$ cat src/rtl/apb_pkg.sv
// rtl/apb_pkg.sv - shared types and width helpers for the multi-slave APB master
package apb_pkg;

    typedef enum logic [1:0] {
        IDLE,
        SETUP,
        ACCESS,
        RESP
    } apb_state_e;

    // Select field is at least one bit wide so a single-slave bus still has an index.
    function automatic int sel_width(input int n);
        return (n <= 1) ? 1 : $clog2(n);
    endfunction

    function automatic int strb_width(input int data_width);
        return data_width / 8;
    endfunction

endpackage

$ cat src/rtl/apb_addr_decoder.sv
// rtl/apb_addr_decoder.sv - slave index field to one-hot psel plus out-of-range flag
module apb_addr_decoder #(
    parameter int NUM_SLAVES = 4,
    parameter int SEL_W      = 2
) (
    input  logic [SEL_W-1:0]      i_addr_hi,
    output logic [NUM_SLAVES-1:0] o_sel,
    output logic                  o_decode_err
);

    always_comb begin
        o_sel = '0;
        for (int i = 0; i < NUM_SLAVES; i++) begin
            o_sel[i] = (int'(i_addr_hi) == i);
        end
    end

    assign o_decode_err = (int'(i_addr_hi) >= NUM_SLAVES);

endmodule

$ cat src/rtl/apb_master_mslv.sv
// rtl/apb_master_mslv.sv - single-outstanding APB master driving NUM_SLAVES slaves on a shared bus
module apb_master_mslv
    import apb_pkg::*;
#(
    parameter int ADDR_WIDTH     = 8,
    parameter int DATA_WIDTH     = 32,
    parameter int NUM_SLAVES     = 4,
    parameter int TIMEOUT_CYCLES = 16
) (
    input  logic                             pclk,
    input  logic                             preset_n,
    input  logic                             req_valid,
    output logic                             req_ready,
    input  logic                             req_write,
    input  logic [ADDR_WIDTH-1:0]            req_addr,
    input  logic [DATA_WIDTH-1:0]            req_wdata,
    input  logic [DATA_WIDTH/8-1:0]          req_strb,
    output logic                             rsp_valid,
    input  logic                             rsp_ready,
    output logic [DATA_WIDTH-1:0]            rsp_rdata,
    output logic                             rsp_err,
    output logic                             rsp_timeout,
    output logic [ADDR_WIDTH-1:0]            paddr,
    output logic [NUM_SLAVES-1:0]            psel,
    output logic                             penable,
    output logic                             pwrite,
    output logic [DATA_WIDTH-1:0]            pwdata,
    output logic [DATA_WIDTH/8-1:0]          pstrb,
    input  logic [NUM_SLAVES*DATA_WIDTH-1:0] prdata,
    input  logic [NUM_SLAVES-1:0]            pready,
    input  logic [NUM_SLAVES-1:0]            pslverr
);

    localparam int SEL_W  = sel_width(NUM_SLAVES);
    localparam int STRB_W = strb_width(DATA_WIDTH);
    localparam int TMR_W  = (TIMEOUT_CYCLES < 2) ? 1 : $clog2(TIMEOUT_CYCLES);

    apb_state_e            r_state;
    logic [NUM_SLAVES-1:0] r_psel;
    logic                  r_penable;
    logic [ADDR_WIDTH-1:0] r_paddr;
    logic                  r_pwrite;
    logic [DATA_WIDTH-1:0] r_pwdata;
    logic [STRB_W-1:0]     r_pstrb;
    logic [TMR_W-1:0]      r_timer;
    logic [DATA_WIDTH-1:0] r_rdata;
    logic                  r_err;
    logic                  r_timeout;

    logic [NUM_SLAVES-1:0] w_sel;
    logic                  w_dec_err;
    logic [DATA_WIDTH-1:0] w_rdata;
    logic                  w_ready;
    logic                  w_slverr;
    logic                  w_tmo;

    apb_addr_decoder #(
        .NUM_SLAVES (NUM_SLAVES),
        .SEL_W      (SEL_W)
    ) u_dec (
        .i_addr_hi    (req_addr[ADDR_WIDTH-1 -: SEL_W]),
        .o_sel        (w_sel),
        .o_decode_err (w_dec_err)
    );

    // The latched one-hot select doubles as the return-path mux, so unselected slaves are never looked at.
    always_comb begin
        w_rdata  = '0;
        w_ready  = 1'b0;
        w_slverr = 1'b0;
        for (int i = 0; i < NUM_SLAVES; i++) begin
            if (r_psel[i]) begin
                w_rdata  = w_rdata | prdata[i*DATA_WIDTH +: DATA_WIDTH];
                w_ready  = w_ready | pready[i];
                w_slverr = w_slverr | pslverr[i];
            end
        end
    end

    assign w_tmo = (TIMEOUT_CYCLES != 0) && (r_timer == TMR_W'(TIMEOUT_CYCLES - 1));

    always_ff @(posedge pclk or negedge preset_n) begin
        if (!preset_n) begin
            r_state   <= IDLE;
            r_psel    <= '0;
            r_penable <= 1'b0;
            r_paddr   <= '0;
            r_pwrite  <= 1'b0;
            r_pwdata  <= '0;
            r_pstrb   <= '0;
            r_timer   <= '0;
            r_rdata   <= '0;
            r_err     <= 1'b0;
            r_timeout <= 1'b0;
        end else begin
            case (r_state)
                IDLE: begin
                    if (req_valid) begin
                        if (w_dec_err) begin
                            r_state <= RESP;
                            r_err   <= 1'b1;
                        end else begin
                            r_state  <= SETUP;
                            r_psel   <= w_sel;
                            r_paddr  <= req_addr;
                            r_pwrite <= req_write;
                            r_pwdata <= req_write ? req_wdata : '0;
                            r_pstrb  <= req_write ? req_strb : '0;
                            r_timer  <= '0;
                        end
                    end
                end
                SETUP: begin
                    r_penable <= 1'b1;
                    r_state   <= ACCESS;
                end
                ACCESS: begin
                    if (w_ready || w_tmo) begin
                        r_state   <= RESP;
                        r_err     <= w_ready ? w_slverr : 1'b1;
                        r_timeout <= !w_ready;
                        r_rdata   <= (w_ready && !r_pwrite && !w_slverr) ? w_rdata : '0;
                        r_psel    <= '0;
                        r_penable <= 1'b0;
                        r_paddr   <= '0;
                        r_pwrite  <= 1'b0;
                        r_pwdata  <= '0;
                        r_pstrb   <= '0;
                    end else begin
                        r_timer <= r_timer + 1'b1;
                    end
                end
                RESP: begin
                    if (rsp_ready) begin
                        r_state   <= IDLE;
                        r_rdata   <= '0;
                        r_err     <= 1'b0;
                        r_timeout <= 1'b0;
                    end
                end
                default: r_state <= IDLE;
            endcase
        end
    end

    assign req_ready   = (r_state == IDLE);
    assign rsp_valid   = (r_state == RESP);
    assign rsp_rdata   = r_rdata;
    assign rsp_err     = r_err;
    assign rsp_timeout = r_timeout;
    assign paddr       = r_paddr;
    assign psel        = r_psel;
    assign penable     = r_penable;
    assign pwrite      = r_pwrite;
    assign pwdata      = r_pwdata;
    assign pstrb       = r_pstrb;

endmodule

$ cat config.mk
export PLATFORM = ihp-sg13g2
export DESIGN_NAME = apb_master_mslv
export DESIGN_NICKNAME = d
export VERILOG_FILES = /design/src/rtl/apb_pkg.sv /design/src/rtl/apb_addr_decoder.sv /design/src/rtl/apb_master_mslv.sv
export SDC_FILE = /design/constraint.sdc
export NUM_CORES = 1
export LEC_CHECK = 0
export BUFFER_PORTS_ARGS = -buffer_cell sg13g2_buf_1
export CAP_MARGIN = 20
export CORE_MARGIN = 20
export CORE_UTILIZATION = 43
export CTS_CLUSTER_DIAMETER = 60
export DETAILED_ROUTE_END_ITERATION = 6
export PLACE_DENSITY = 0.79
export SYNTH_ARGS = -nofsm -noshare
export SYNTH_HDL_FRONTEND = slang
export SYNTH_HIERARCHICAL = 1
export SYNTH_SLANG_ARGS = --single-unit
$ cat constraint.sdc
create_clock -name pclk -period 1.15 [get_ports pclk]
set_input_delay 0.23 -clock pclk [delete_from_list [all_inputs] [get_ports pclk]]
set_output_delay 0.23 -clock pclk [all_outputs]
set_load 0.005 [all_outputs]
# Word-level counts from Yosys, hierarchy flattened
# Cells that the tools add are included.
[classes]
n_eq_ne = 11
n_mux = 46
add_sub_neg = 1
n_bitwise = 9
reduce_logical = 16
[op_table]
columns = ["op", "n"]
rows = [
  ["2-to-1 mux 32 bit", 10],
  ["one-hot mux 32 bit (2 select lines)", 2],
  ["OR 32 bit", 3],
  ["2-to-1 mux 4 bit", 6],
  ["one-hot mux 4 bit (2 select lines)", 3],
  ["2-to-1 mux 8 bit", 2],
  ["one-hot mux 8 bit (2 select lines)", 1],
  ["2-to-1 mux 1 bit", 14],
  ["AND reduction 3 bit", 4],
  ["equality test 2 bit (second input constant)", 4],
  ["one-hot mux 1 bit (2 select lines)", 4],
  ["one-hot mux 2 bit (4 select lines)", 1],
  ["2-to-1 mux 2 bit", 3],
  ["inequality test 2 bit (second input constant)", 3],
  ["OR 1 bit", 6],
  ["nonzero test 2 bit", 3],
  ["adder 4 x 1 -> 4 bit (second input constant)", 1],
  ["equality test 2 x 1 -> 1 bit (second input constant)", 2],
  ["equality test 4 bit (second input constant)", 1],
  ["zero test 2 bit", 2],
  ["zero test 1 bit", 3],
  ["logical AND 1 bit", 2],
  ["inequality test 2 x 1 -> 1 bit (second input constant)", 1],
  ["AND reduction 2 bit", 1],
  ["logical OR 1 bit", 1],
]
[word_totals]
output_inout_bits = 86
register_bits = 90
input_bits = 185
word_cells = 94

# Logic depth before layout (Yosys ltp)
# Gate-level depths: netlist of run 1.
[logic_depth]
ltp_word = 12
depth_mapped = 9

# By module
# Netlist of run 1, hierarchy kept.
[by_module_without_submodules]
columns = ["module", "cells_per_inst", "n_inst", "area_per_inst_um2", "seq_area_each_um2"]
rows = [
  ["apb_master_mslv", 543, 1, 8537.8, 4409.0],
  ["apb_addr_decoder", 6, 1, 49.0, 0.0],
]

# Worst setup path before layout of run 1
# Ideal clock, no wire load.
[synth_timing]
path_type = "register to register"
startpoint = "reg r_psel[1] (netlist: psel[1])"
endpoint = "reg r_psel[2] (netlist: psel[2])"
path_stages_with_launch = 10
slack_ps = 57
setup_time_ps = 126
arrival_ps = 967
t_required_ps = 1024
cell_sequence = "dfrbpq_1 > buf_8 > a22oi_1 > buf_2 > nand3_1 > a21o_1 > buf_8 > buf_16 > buf_16 > o21ai_1"
[synth_via]
elab_chain_cells = 8
[synth_lines]
columns = ["element", "line_no", "source"]
rows = [
  ["start: declaration", "apb_master_mslv.sv:39", "logic [NUM_SLAVES-1:0] r_psel;"],
  ["start signal: assignment", "apb_master_mslv.sv:104", "r_psel <= w_sel;"],
  ["2-to-1 mux 1 bit *", "apb_master_mslv.sv:72", "if (r_psel[i]) begin"],
  ["OR 1 bit", "apb_master_mslv.sv:74", "w_ready = w_ready | pready[i];"],
  ["2-to-1 mux 1 bit *", "apb_master_mslv.sv:72", ""],
  ["OR 1 bit", "apb_master_mslv.sv:74", ""],
  ["2-to-1 mux 1 bit *", "apb_master_mslv.sv:72", ""],
  ["logical OR 1 bit *", "apb_master_mslv.sv:118", "if (w_ready || w_tmo) begin"],
  ["inequality test 2 bit (no source line) *", "-", ""],
  ["AND reduction 3 bit (no source line) *", "-", ""],
]
# Every way passes the cells marked *; elsewhere a longest branch is shown, timed or not.
# A chain may end at the register's enable or synchronous reset.

# Worst setup path in the final report of run 1
[layout_timing]
startpoint = "reg r_psel[0] (netlist: psel[0])"
endpoint = "reg r_rdata[15] (netlist: rsp_rdata[15])"
[layout_via]
elab_chain_cells = 12
elab_cells_between_ends = 30
[layout_lines]
columns = ["element", "line_no", "source"]
rows = [
  ["2-to-1 mux 1 bit", "apb_master_mslv.sv:72", ""],
  ["OR 1 bit (on tied branches)", "apb_master_mslv.sv:74, apb_master_mslv.sv:75", ""],
  ["2-to-1 mux 1 bit", "apb_master_mslv.sv:72", ""],
  ["OR 1 bit (on tied branches)", "apb_master_mslv.sv:74, apb_master_mslv.sv:75", ""],
  ["2-to-1 mux 1 bit", "apb_master_mslv.sv:72", ""],
  ["OR 1 bit (on tied branches)", "apb_master_mslv.sv:74, apb_master_mslv.sv:75", ""],
  ["2-to-1 mux 1 bit", "apb_master_mslv.sv:72", ""],
  ["logical AND 1 bit or zero test 1 bit (tied branches)", "apb_master_mslv.sv:122", "r_rdata <= (w_ready && !r_pwrite && !w_slverr) ? w_rdata : '0;"],
  ["logical AND 1 bit", "apb_master_mslv.sv:122", ""],
  ["2-to-1 mux 32 bit", "apb_master_mslv.sv:122", ""],
  ["2-to-1 mux 32 bit", "apb_master_mslv.sv:118", ""],
  ["one-hot mux 32 bit (2 select lines)", "apb_master_mslv.sv:96", "case (r_state)"],
  ["end signal: assignment", "apb_master_mslv.sv:122", ""],
  ["end: declaration", "apb_master_mslv.sv:46", "logic [DATA_WIDTH-1:0] r_rdata;"],
]
# Several ways; a longest one is shown, not always the timed one. The select of a mux whose other input is x is not followed.

==> results of run 1 <==
[repair_timing]
action / 4_1_cts / 5_1_grt
gates resized for setup: 11 / 30
endpoints found under the setup margin: 39 / 81
pin swaps: 5 / 18
setup buffers: 5 / 8
[state kept, by name, summed over array words and instances (netlist names)]
| name | count |
|---|---|
| pwdata | 32 |
| rsp_rdata | 32 |
| paddr | 8 |
| psel | 4 |
| pstrb | 4 |
| r_timer | 4 |
| r_state | 2 |
| penable | 1 |
| pwrite | 1 |
| rsp_err | 1 |
| rsp_timeout | 1 |
[final cells by class]
cell class | count | area share [%]
clock buffer | 17 | 6.22
clock inverter | 6 | 0.271
inverter | 56 | 2.53
multi-input combinational | 349 | 26.6
sequential | 90 | 36.7
tie | 1 | 0.0603
timing repair buffer | 396 | 27.7
[where the power goes]
group	total, mW	switching (mW)	internal [mW]
logic	5.48	2.92	2.55
clock network	3.06	0.960	2.10
registers	6.09	0.383	5.70
[kinds of logic (layout without fill, tap and decap cells)]
kind of cell,count (synthesis),in the layout,synth area share [%]
AOI/OAI and AO/OA,197,197,22.4
and+or+nand+nor,151,151,14.4
buffers and inverters,109,475,11.5
DFF,90,90,51.3
other,1,1,0.0845
muxes,1,1,0.211
[worst paths after layout]
check                                     startpoint  depth (start not counted)                   endpoint
max in group asynchronous                   preset_n                          3     pwdata[25]$_DFFE_PN0P_
min in group asynchronous                   preset_n                          2     r_timer[2]$_DFFE_PN0P_
setup / recovery                 psel[0]$_DFFE_PN0P_                          7  rsp_rdata[15]$_DFFE_PN0P_
setup reg to reg                 psel[0]$_DFFE_PN0P_                          7  rsp_rdata[15]$_DFFE_PN0P_
hold / removal                         req_wdata[20]                          3     pwdata[20]$_DFFE_PN0P_
hold reg to reg            rsp_rdata[26]$_DFFE_PN0P_                          2  rsp_rdata[26]$_DFFE_PN0P_
[layer usage]
layer | up-vias | global-route usage, % | share of wire [%]
Metal4 | 0 | 0.136 | 3.8
Metal1 | 2703 | - | -
Metal2 | 2383 | 22.1 | 45
Metal5 | - | 0 | 0
Metal3 | 171 | 18.2 | 52
[worst max-delay path: stages (launching register included)]
cell             delay [ps]
sg13g2_dfrbpq_2         190
sg13g2_a22oi_1          150
sg13g2_buf_2            130
sg13g2_and4_1           190
sg13g2_buf_8            110
sg13g2_buf_16            70
sg13g2_o21ai_1           70
sg13g2_o21ai_1           70
[cell usage in the layout, fill, tap and decap left out, drive strengths merged]
cell type	Yosys	routed
and3	2	2
mux2	1	1
tielo	1	1
dfrbpq	90	90
a21oi	5	5
and2	4	4
nor4	2	2
nand3	36	36
a21o	2	2
o21ai	120	120
a221oi	1	1
or3	1	1
and4	3	3
nor2b	4	4
nor2	6	6
inv	56	62
nand4	3	3
a22oi	69	69
buf	53	413
nand2	86	86
nor3	2	2
nand2b	2	2
[stage by stage]
| step | power [mW] | hold slack (ps) |
|---|---|---|
| 2_1_floorplan | 9.11 | 277 |
| 3_3_place_gp | 10.8 | 278 |
| 3_5_place_dp | 10.9 | 283 |
| 4_1_cts | 14.1 | 77.2 |
| 5_1_grt | 15.4 | 80.1 |
| 6_report | 14.6 | 89.3 |
==> metrics.txt, run 1 <==
run status=finished with violations; violated checks=max-fanout violations; wire length of the first global-routing pass=37.0 mm; number of H-tree branching levels=4; post-placement setup slack=-110 ps; category of the worst setup path launch point=register; remaining antenna violation count after routing=0; starting density of the core=44.7%; max capacitance violation total=0; maximum fanout count along the critical path=8; setup repair after global routing missed its margin=true; post-detailed-route wirelength per cell=27.6 um; fraction of final layout cells sized beyond drive strength 1=8.74%; total number of vias=5257; post-route standard cell area excluding fillers=0.0120 mm^2; Post-DP Area=0.0109 mm^2; die extent in x=181 um; P_leak=533 nW; library cell occupying the most area in the post-synthesis netlist=sg13g2_dfrbpq_1; Inst Count DP=879; worst slew margin relative to its limit=91.7%; number of well taps=0; total Metal4 wirelength after detailed routing=953 um; post-layout instance count excluding filler cells=915; Total Die Area=0.0329 mm^2; wire length after detailed routing=25.3 mm; final cycle utilization of the critical path=99.1%; number of max-fanout violations in the final report=1; number of clock buffers inserted by TritonCTS=17; Die Span Y=181 um; final worst-path setup slack=10.5 ps; net count of the finished layout=1096; number of unique standard cell types used by synthesis=26; via count of the first global-routing pass=5244; Synth Net Count=734; area share of the leading cell type in the synthesized netlist=51.3%; share of synthesized area occupied by flip-flops and latches=51.3%; critical path capture point type=register; Tightest Pin Transition=208 ps; mean post-synth cell area=15.6 um^2; TritonCTS clock tree=done; sum of negative setup slack=0 ps; multi-input logic area=0.00320 mm^2; Metal3 wire len=13.0 mm; total count of max-transition violations in the final report=0; number of I/O port buffers=270; diode count=0; maximum number of pins on one net before global-route repair=17; Layout Skew=4.79 ps; Reg2Reg Setup Slack=10 ps; GRT overflow=0; # fillers=979; hold buffers post-CTS=0; Min Clock Period, post-route=1140 ps; Data arrival, critical path=1290 ps; P&R area growth vs syn=40.2%; Avg Vias per Cell=5.75; power per cell area=1210 mW/mm^2; num rows=36; post-detailed-placement half-perimeter wirelength=20.6 mm; cell at the root of the clock tree=sg13g2_buf_8; clock net sink count=90; class of the tightest hold or removal check=in2reg; wl on Metal2=11.3 mm; Clock Tree Buf Depth=2; cells after synthesis=549; hold violation count in the final report=0; maximum clock frequency=0.878 GHz; commonest cells in the synthesized netlist=120 x sg13g2_o21ai_1, 90 x sg13g2_dfrbpq_1, 86 x sg13g2_nand2_1; first-pass iteration count of the detailed router=7; Req. time, crit path=1300 ps; final weighted congestion in routability-driven placement=0.634; combined flip-flop and latch cell area=0.00442 mm^2; critical path class=reg2reg; iteration-0 DRC count of the detailed router=329; leading register cell type out of synthesis=sg13g2_dfrbpq_1; Yosys reg bits=90; dominant cells by area after synthesis=sg13g2_dfrbpq_1 51%, sg13g2_o21ai_1 13%, sg13g2_a22oi_1 8.7%, sg13g2_nand2_1 7.3%, sg13g2_nand3_1 3.8%; area of the core=0.0192 mm^2; Clock Pin Slew Worst Setup and Hold Paths=30 ps; utilization after layout=62.7%; yosys synthesis warning count=4; number of antenna violations at the first check in global routing=0; Syn Std Cell Area=0.00859 mm^2; clock network latency to the later pin of the worst-skew pair=290 ps; final count of negative-setup-slack endpoints=0; Max IR drop VDD=0.0232 V; count leader, synth=sg13g2_o21ai_1; final routed DRC violation total=0; number of I/O pins=271; total track usage=10.0%
Note: power is estimated with default switching activity, not from simulation.
==> inputs of run 2 (changes only) <==
--- a/config.mk
+++ b/config.mk
@@ -5,10 +5,11 @@
 export SDC_FILE = /design/constraint.sdc
 export NUM_CORES = 1
 export LEC_CHECK = 0
+export ABC_AREA = 1
 export BUFFER_PORTS_ARGS = -buffer_cell sg13g2_buf_1
 export CAP_MARGIN = 20
 export CORE_MARGIN = 20
-export CORE_UTILIZATION = 43
+export CORE_UTILIZATION = 44
 export CTS_CLUSTER_DIAMETER = 60
 export DETAILED_ROUTE_END_ITERATION = 6
 export PLACE_DENSITY = 0.79
==> run 2 against run 1 <==
Effect of this change: the run still ends with max-fanout violations unresolved; synthesized cell count is 18% higher; fmax is 4.2% higher; sequential share of layout area is 1.2 points lower; non-clock buffer count is 33 lower; final cell count is 8.5% higher; count of clock-buffer cells in the layout stayed put; clock skew is 1.6 ps lower; synthesized area is 7.5% higher; core utilization is 0.98 points lower; critical path type is now reg2out; highest routed layer unchanged.
==> metrics.txt, run 2 <==
maximum number of pins on one net before global-route repair=17 (unchanged); violated checks=max-fanout violations; critical path capture point type=output port; post-detailed-route wirelength per cell=25.0 um (-9.4%); number of I/O port buffers=270 (unchanged); number of H-tree branching levels=4 (unchanged); Min Clock Period, post-route=1090 ps (-46.0 ps); critical-path cell with the highest stage delay=sg13g2_dfrbpq_2; net count of the finished layout=1174 (+7.1%); leading cell type in the layout, fill and taps excluded=sg13g2_buf_1; P_leak=562 nW (+5.4%); GRT overflow=0 (unchanged); number of I/O pins=271 (unchanged); Total Die Area=0.0342 mm^2 (+3.9%); Syn Std Cell Area=0.00923 mm^2 (+7.5%); number of unique standard cell types used by synthesis=23 (-12%); total count of max-transition violations in the final report=0 (unchanged); delay of the slowest cell on the worst path=200 ps (about the same); Data arrival, critical path=860 ps (-430 ps); number of clock buffers inserted by TritonCTS=17 (unchanged); Clock Tree Buf Depth=2 (unchanged); worst r2r dst=rsp_rdata[22]$_DFFE_PN0P_; Req. time, crit path=920 ps (-380 ps); number of antenna violations at the first check in global routing=0 (unchanged); clock network latency to the later pin of the worst-skew pair=290 ps (about the same); cells along the critical path=buf_2, buf_4, buf_1; worst slew margin relative to its limit=91.8% (+0.098 points); area share of the leading cell type in the synthesized netlist=47.8% (-3.6 points); dominant cells by area after synthesis=sg13g2_dfrbpq_1 48%, sg13g2_nand2_1 19%, sg13g2_nand2_2 6.3%, sg13g2_o21ai_1 5.3%, sg13g2_nand4_1 4.0%; via count of the first global-routing pass=5148 (-1.8%); final weighted congestion in routability-driven placement=0.595 (-6.2%); Max IR drop VDD=0.0196 V (-16%); wire length after detailed routing=24.9 mm (-1.7%); max capacitance violation total=0 (unchanged); Yosys reg bits=90 (unchanged); total number of vias=5032 (-4.3%); iteration-0 DRC count of the detailed router=239 (-27%); share of synthesized area occupied by flip-flops and latches=47.8% (-3.6 points); utilization after layout=61.7% (-0.98 points); final count of negative-setup-slack endpoints=0 (unchanged); final routed DRC violation total=0 (unchanged); P&R area growth vs syn=35.1%; clock net sink count=90 (unchanged); maximum clock frequency=0.914 GHz (+4.2%); wire length of the first global-routing pass=36.2 mm (-2.2%); fraction of final layout cells sized beyond drive strength 1=17.2% (+8.5 points); Tightest Pin Transition=205 ps (-2.46 ps); Reg2Reg Setup Slack=80 ps (+70 ps); Power Total=11.7 mW (-20%); category of the worst setup path launch point=register; class of the tightest hold or removal check=in2reg; commonest cells in the synthesized netlist=247 x sg13g2_nand2_1, 90 x sg13g2_dfrbpq_1, 60 x sg13g2_inv_1; hold violation count in the final report=0 (unchanged); post-detailed-placement half-perimeter wirelength=20.7 mm (+0.25%); final cycle utilization of the critical path=95.1% (-4.0 points); Clock Pin Slew Worst Setup and Hold Paths=30 ps (about the same); run status=finished with violations; diode count=0 (unchanged); starting density of the core=45.7% (+0.96 points); cell at the root of the clock tree=sg13g2_buf_8; remaining antenna violation count after routing=0 (unchanged); maximum fanout count along the critical path=7 (-1); setup repair after global routing missed its margin=true; cells after synthesis=646 (+18%); first-pass iteration count of the detailed router=5 (-2); mean post-synth cell area=14.3 um^2 (-8.7%); count leader, synth=sg13g2_nand2_1; leading register cell type out of synthesis=sg13g2_dfrbpq_1; critical path class=reg2out; Layout Skew=3.17 ps (-1.62 ps); startpoint of the lowest-slack register-to-register path=r_timer[1]$_DFFE_PN0P_; TritonCTS clock tree=done; area of the core=0.0202 mm^2 (+5.2%); Worst setup endpoint=psel[1]; number of max-fanout violations in the final report=1 (unchanged); Avg Vias per Cell=5.07 (-12%); number of well taps=0 (unchanged); commonest cells after routing, fill and taps aside=312 x sg13g2_buf_1, 245 x sg13g2_nand2_1, 84 x sg13g2_dfrbpq_1, 65 x sg13g2_inv_1, 55 x sg13g2_nand2_2; total track usage=9.47% (-0.53 points); num rows=37 (+2.8%); power per cell area=935 mW/mm^2 (-23%); count of cells along the worst register-to-register path=10 (+3); library cell occupying the most area in the post-synthesis netlist=sg13g2_dfrbpq_1; Die Span Y=185 um (+1.9%); Synth Net Count=831 (+13%); die extent in x=185 um (+1.9%); sum of negative setup slack=0 ps (unchanged); yosys synthesis warning count=4 (unchanged); first element of the critical path=psel[1]$_DFFE_PN0P_
-- run 2: changes by cell type after synthesis, moves of 11 or more --
cell	previous run	this run
sg13g2_a22oi_1	69	0
sg13g2_buf_2	15	4
sg13g2_nand2_1	86	247
sg13g2_nand2_2	0	53
sg13g2_nand3_1	36	2
sg13g2_nand4_1	3	34
sg13g2_nor2b_1	4	34
sg13g2_o21ai_1	120	54
-- run 2: layout make-up --
class                           instances  area (um^2)
Fill cell                            1096         7730
Sequential cell                        90         4420
Multi-Input combinational cell        450         3910
Timing Repair Buffer                  363         2970
Clock buffer                           17          749
Inverter                               66          383
Clock inverter                          6         32.7
Tie cell                                1         7.26
-- run 2: worst min path at each step --
stage / start / endpoint / cells after the start
final: req_wdata[15] / pwdata[15]$_DFFE_PN0P_ / 3
after global routing: req_addr[5] / paddr[5]$_DFFE_PN0P_ / 3
after CTS: req_wdata[17] / pwdata[17]$_DFFE_PN0P_ / 3
after detailed placement: pwdata[25]$_DFFE_PN0P_ / pwdata[25]$_DFFE_PN0P_ / 2
after global placement: pwdata[22]$_DFFE_PN0P_ / pwdata[22]$_DFFE_PN0P_ / 2
after floorplan: r_timer[2]$_DFFE_PN0P_ / r_timer[2]$_DFFE_PN0P_ / 2
-- run 2: metal layers --
layer   wire (um)  GRT usage [%]  vias up
Metal1          -              -     2751
Metal4        644         0.0664        0
Metal2      12000           22.2     2178
Metal5          0              0        -
Metal3      12200           16.2      103
-- run 2: where the power goes --
part	switching, mW	internal [mW]
logic	1.85	1.59
clock network	0.971	2.09
registers	0.187	4.97
total	3.01	8.66
-- run 2: kinds of logic after synthesis --
group	count (synthesis)	share of synthesized area, %
AND/OR/NAND/NOR	388	35.0
other	1	0.0786
AO/OA/AOI/OAI	62	6.13
buffers and inverters	105	11.0
flip-flops	90	47.8
-- run 2: through the flow --
step	cell area, um^2	worst slack, ps	cells	hold WS (ps)
after CTS	12300	-2.55	990	80.1
after detailed placement	11400	-45.1	967	279
after floorplan	9230	142	646	262
after global routing	12500	-16.9	993	86.0
final	12500	56.5	993	106
after global placement	11400	-21.4	965	275
-- run 2: critical path, delay by kind of cell (launching register included) --
| kind | cells | cell delay [ps] |
|---|---|---|
| buffers and inverters | 3 | 380 |
| flip-flops | 1 | 200 |
-- run 2: what timing repair did --
item                       4_1_cts  5_1_grt
gates resized for setup         13       55
gates cloned                     0        0
hold buffers                     0        0
pin swaps                        0        7
setup endpoints to repair       15       44
setup buffers                    0        3
==> inputs of run 3 (changes only) <==
--- a/config.mk
+++ b/config.mk
@@ -9,10 +9,11 @@
 export BUFFER_PORTS_ARGS = -buffer_cell sg13g2_buf_1
 export CAP_MARGIN = 20
 export CORE_MARGIN = 20
-export CORE_UTILIZATION = 44
+export CORE_UTILIZATION = 45
+export CTS_BUF_LIST = sg13g2_buf_4
 export CTS_CLUSTER_DIAMETER = 60
 export DETAILED_ROUTE_END_ITERATION = 6
-export PLACE_DENSITY = 0.79
+export PLACE_DENSITY = 0.8
 export SYNTH_ARGS = -nofsm -noshare
 export SYNTH_HDL_FRONTEND = slang
 export SYNTH_HIERARCHICAL = 1
==> run 3 against run 2 <==
Effect of this change: final cell count grew 0.10%; clock skew increased by 2.6 ps; core utilization shrank 2.6 points; worst setup slack better by 18 ps; combinational power shrank 2%; design area is 5.1% lower; register-to-register slack about the same; clock power decreased by 60%; highest routed layer is now Metal5; die area decreased by 1.7%; the run still ends with max-fanout violations unresolved.
==> metrics.txt, run 3 (synthesis results as in run 2) <==
remaining antenna violation count after routing=0 (unchanged); run status=finished with violations; leading cell type in the layout, fill and taps excluded=sg13g2_buf_1; starting density of the core=46.1% (+0.46 points); Layout Skew=5.74 ps (+2.57 ps); Tightest Pin Transition=249 ps (+43.8 ps); violated checks=max-fanout violations; hold buffers post-CTS=0 (unchanged); Data arrival, critical path=1250 ps (+390 ps); largest delay contributor family on the critical path=simple AND/OR/NAND/NOR gates; sum of negative setup slack=0 ps (unchanged); maximum number of pins on one net before global-route repair=17 (unchanged); Req. time, crit path=1320 ps (+400 ps); combined flip-flop and latch cell area=0.00442 mm^2 (unchanged); number of I/O port buffers=270 (unchanged); GRT overflow=0 (unchanged); cell repeated most along the worst path=sg13g2_nand2_2; wire length of the first global-routing pass=35.2 mm (-2.8%); Max IR drop VDD=0.0126 V (-35%); iteration-0 DRC count of the detailed router=219 (-8.4%); Clock Tree Buf Depth=2 (unchanged); total track usage=9.36% (-0.11 points); clock network latency to the later pin of the worst-skew pair=290 ps (about the same); P_leak=568 nW (+1.0%); number of max-fanout violations in the final report=1 (unchanged); post-route standard cell area excluding fillers=0.0118 mm^2 (-5.1%); cell at the root of the clock tree=sg13g2_buf_4; wire length after detailed routing=24.1 mm (-3.1%); number of clock buffers inserted by TritonCTS=17 (unchanged); critical path capture point type=register; via count of the first global-routing pass=5074 (-1.4%); class of the tightest hold or removal check=in2reg; first-pass iteration count of the detailed router=4 (-1); delay of the slowest cell on the worst path=220 ps (+20 ps); category of the worst setup path launch point=register; maximum clock frequency=0.930 GHz (+1.7%); clock net sink count=90 (unchanged); Post-DP Area=0.0114 mm^2 (about the same); Avg Vias per Cell=5.06 (-0.20%); area of the core=0.0200 mm^2 (-1.0%); critical-path cell with the highest stage delay=sg13g2_dfrbpq_2; die extent in x=183 um (-0.88%); Seq pwr share=52.7% (+8.5 points); maximum fanout count along the critical path=7 (unchanged); total number of vias=5027 (-0.099%); utilization after layout=59.2% (-2.6 points); post-detailed-route wirelength per cell=24.2 um (-3.2%); multi-input logic area=0.00381 mm^2 (-2.5%); commonest cells after routing, fill and taps aside=323 x sg13g2_buf_1, 247 x sg13g2_nand2_1, 84 x sg13g2_dfrbpq_1, 66 x sg13g2_inv_1, 54 x sg13g2_o21ai_1; power per cell area=821 mW/mm^2 (-12%); net switching power=2.65 mW (-12%); final cycle utilization of the critical path=93.5% (-1.6 points); switching part of the total=27.3% (+1.5 points); total count of max-transition violations in the final report=0 (unchanged); fraction of final layout cells sized beyond drive strength 1=13.4% (-3.8 points); cell internal pwr=7.07 mW (-18%); Clock Pin Slew Worst Setup and Hold Paths=50 ps (+20 ps); number of well taps=0 (unchanged); number of antenna violations at the first check in global routing=0 (unchanged); worst slew margin relative to its limit=90.1% (-1.7 points); number of H-tree branching levels=4 (unchanged); diode count=0 (unchanged); Buf/Inv on CP=3 (unchanged); Comb pwr share=34.7% (+5.2 points); hold violation count in the final report=0 (unchanged); net count of the finished layout=1175 (+0.085%); TritonCTS clock tree=done; max capacitance violation total=0 (unchanged); number of I/O pins=271 (unchanged); # fillers=1131 (+3.2%); power share of the clock group=12.6% (-14 points); final worst-path setup slack=74.9 ps (+18.4 ps); post-placement setup slack=-30.6 ps (+14.5 ps); final routed DRC violation total=0 (unchanged); final weighted congestion in routability-driven placement=0.625 (+5.1%); num rows=37 (unchanged); cells along the critical path=nand2_1, nand2_2, nor2_2, inv_1, nand4_1, buf_4, buf_1, nor2b_1, nand2_2, nand2_2; Die Span Y=183 um (-0.88%); post-detailed-placement half-perimeter wirelength=20.4 mm (-1.3%); Min Clock Period, post-route=1080 ps (-18.4 ps); P&R area growth vs syn=28.2%; Total Die Area=0.0336 mm^2 (-1.7%); final count of negative-setup-slack endpoints=0 (unchanged); critical path class=reg2reg
==> run 3: stage by stage <==
stage               hold WS [ps]  std cells  power (mW)
finish                       104        994        9.72
CTS                         89.8        990        9.68
floorplan                    262        646        7.49
global route                64.3        994        10.3
detailed placement           282        967        8.44
global placement             272        967        8.39
==> run 3: power by group through the flow <==
stage               Sequential, mW  Combinational (mW)  Clock, mW
floorplan                     5.15                2.34          0
global placement              5.17                3.22          0
detailed placement            5.16                3.27          0
CTS                           5.12                3.30       1.26
global route                  5.16                3.72       1.38
finish                        5.12                3.37       1.22
==> run 3: what timing repair did <==
item,4_1_cts,5_1_grt
setup buffers,0,4
pin swaps,0,1
resized for setup,7,18
endpoints found under the setup margin,3,50
==> run 3: path summary, 6_finish.rpt <==
| path | startpoint | end | slack (ps) | cells past startpoint |
|---|---|---|---|---|
| worst min-delay path | req_wdata[27] | pwdata[27]$_DFFE_PN0P_ | 100 | 3 |
| min in group asynchronous | preset_n | pwdata[16]$_DFFE_PN0P_ | 320 | 2 |
| worst max-delay path | psel[3]$_DFFE_PN0P_ | rsp_rdata[18]$_DFFE_PN0P_ | 70 | 10 |
| worst min register to register | pwdata[4]$_DFFE_PN0P_ | pwdata[4]$_DFFE_PN0P_ | 290 | 2 |
| worst max register to register | psel[3]$_DFFE_PN0P_ | rsp_rdata[18]$_DFFE_PN0P_ | 70 | 10 |
| max in group asynchronous | preset_n | rsp_timeout$_DFFE_PN0P_ | 540 | 3 |
==> run 3: tightest hold or removal path, delay by kind of cell <==
kind | cells | cell delay [ps]
buf+inv | 2 | 80
compound gates | 1 | 50
==> run 3: per-layer routing <==
layer   share of wire [%]  routed length (um)  vias to the layer above  track usage [%]
Metal4                2.8                 679                        2            0.134
Metal2                 47               11300                     2143             21.2
Metal1                  -                   -                     2761                -
Metal5               0.17                  41                        -                0
Metal3                 50               12100                      121             16.6
==> run 3: final cells by class <==
| class | instances | area share (%) |
|---|---|---|
| Clock buffer | 17 | 2.09 |
| Inverter | 66 | 3.22 |
| Sequential cell | 90 | 37.4 |
| Timing Repair Buffer | 364 | 24.8 |
| Multi-Input combinational cell | 450 | 32.2 |
| Tie cell | 1 | 0.0613 |
| Clock inverter | 6 | 0.276 |
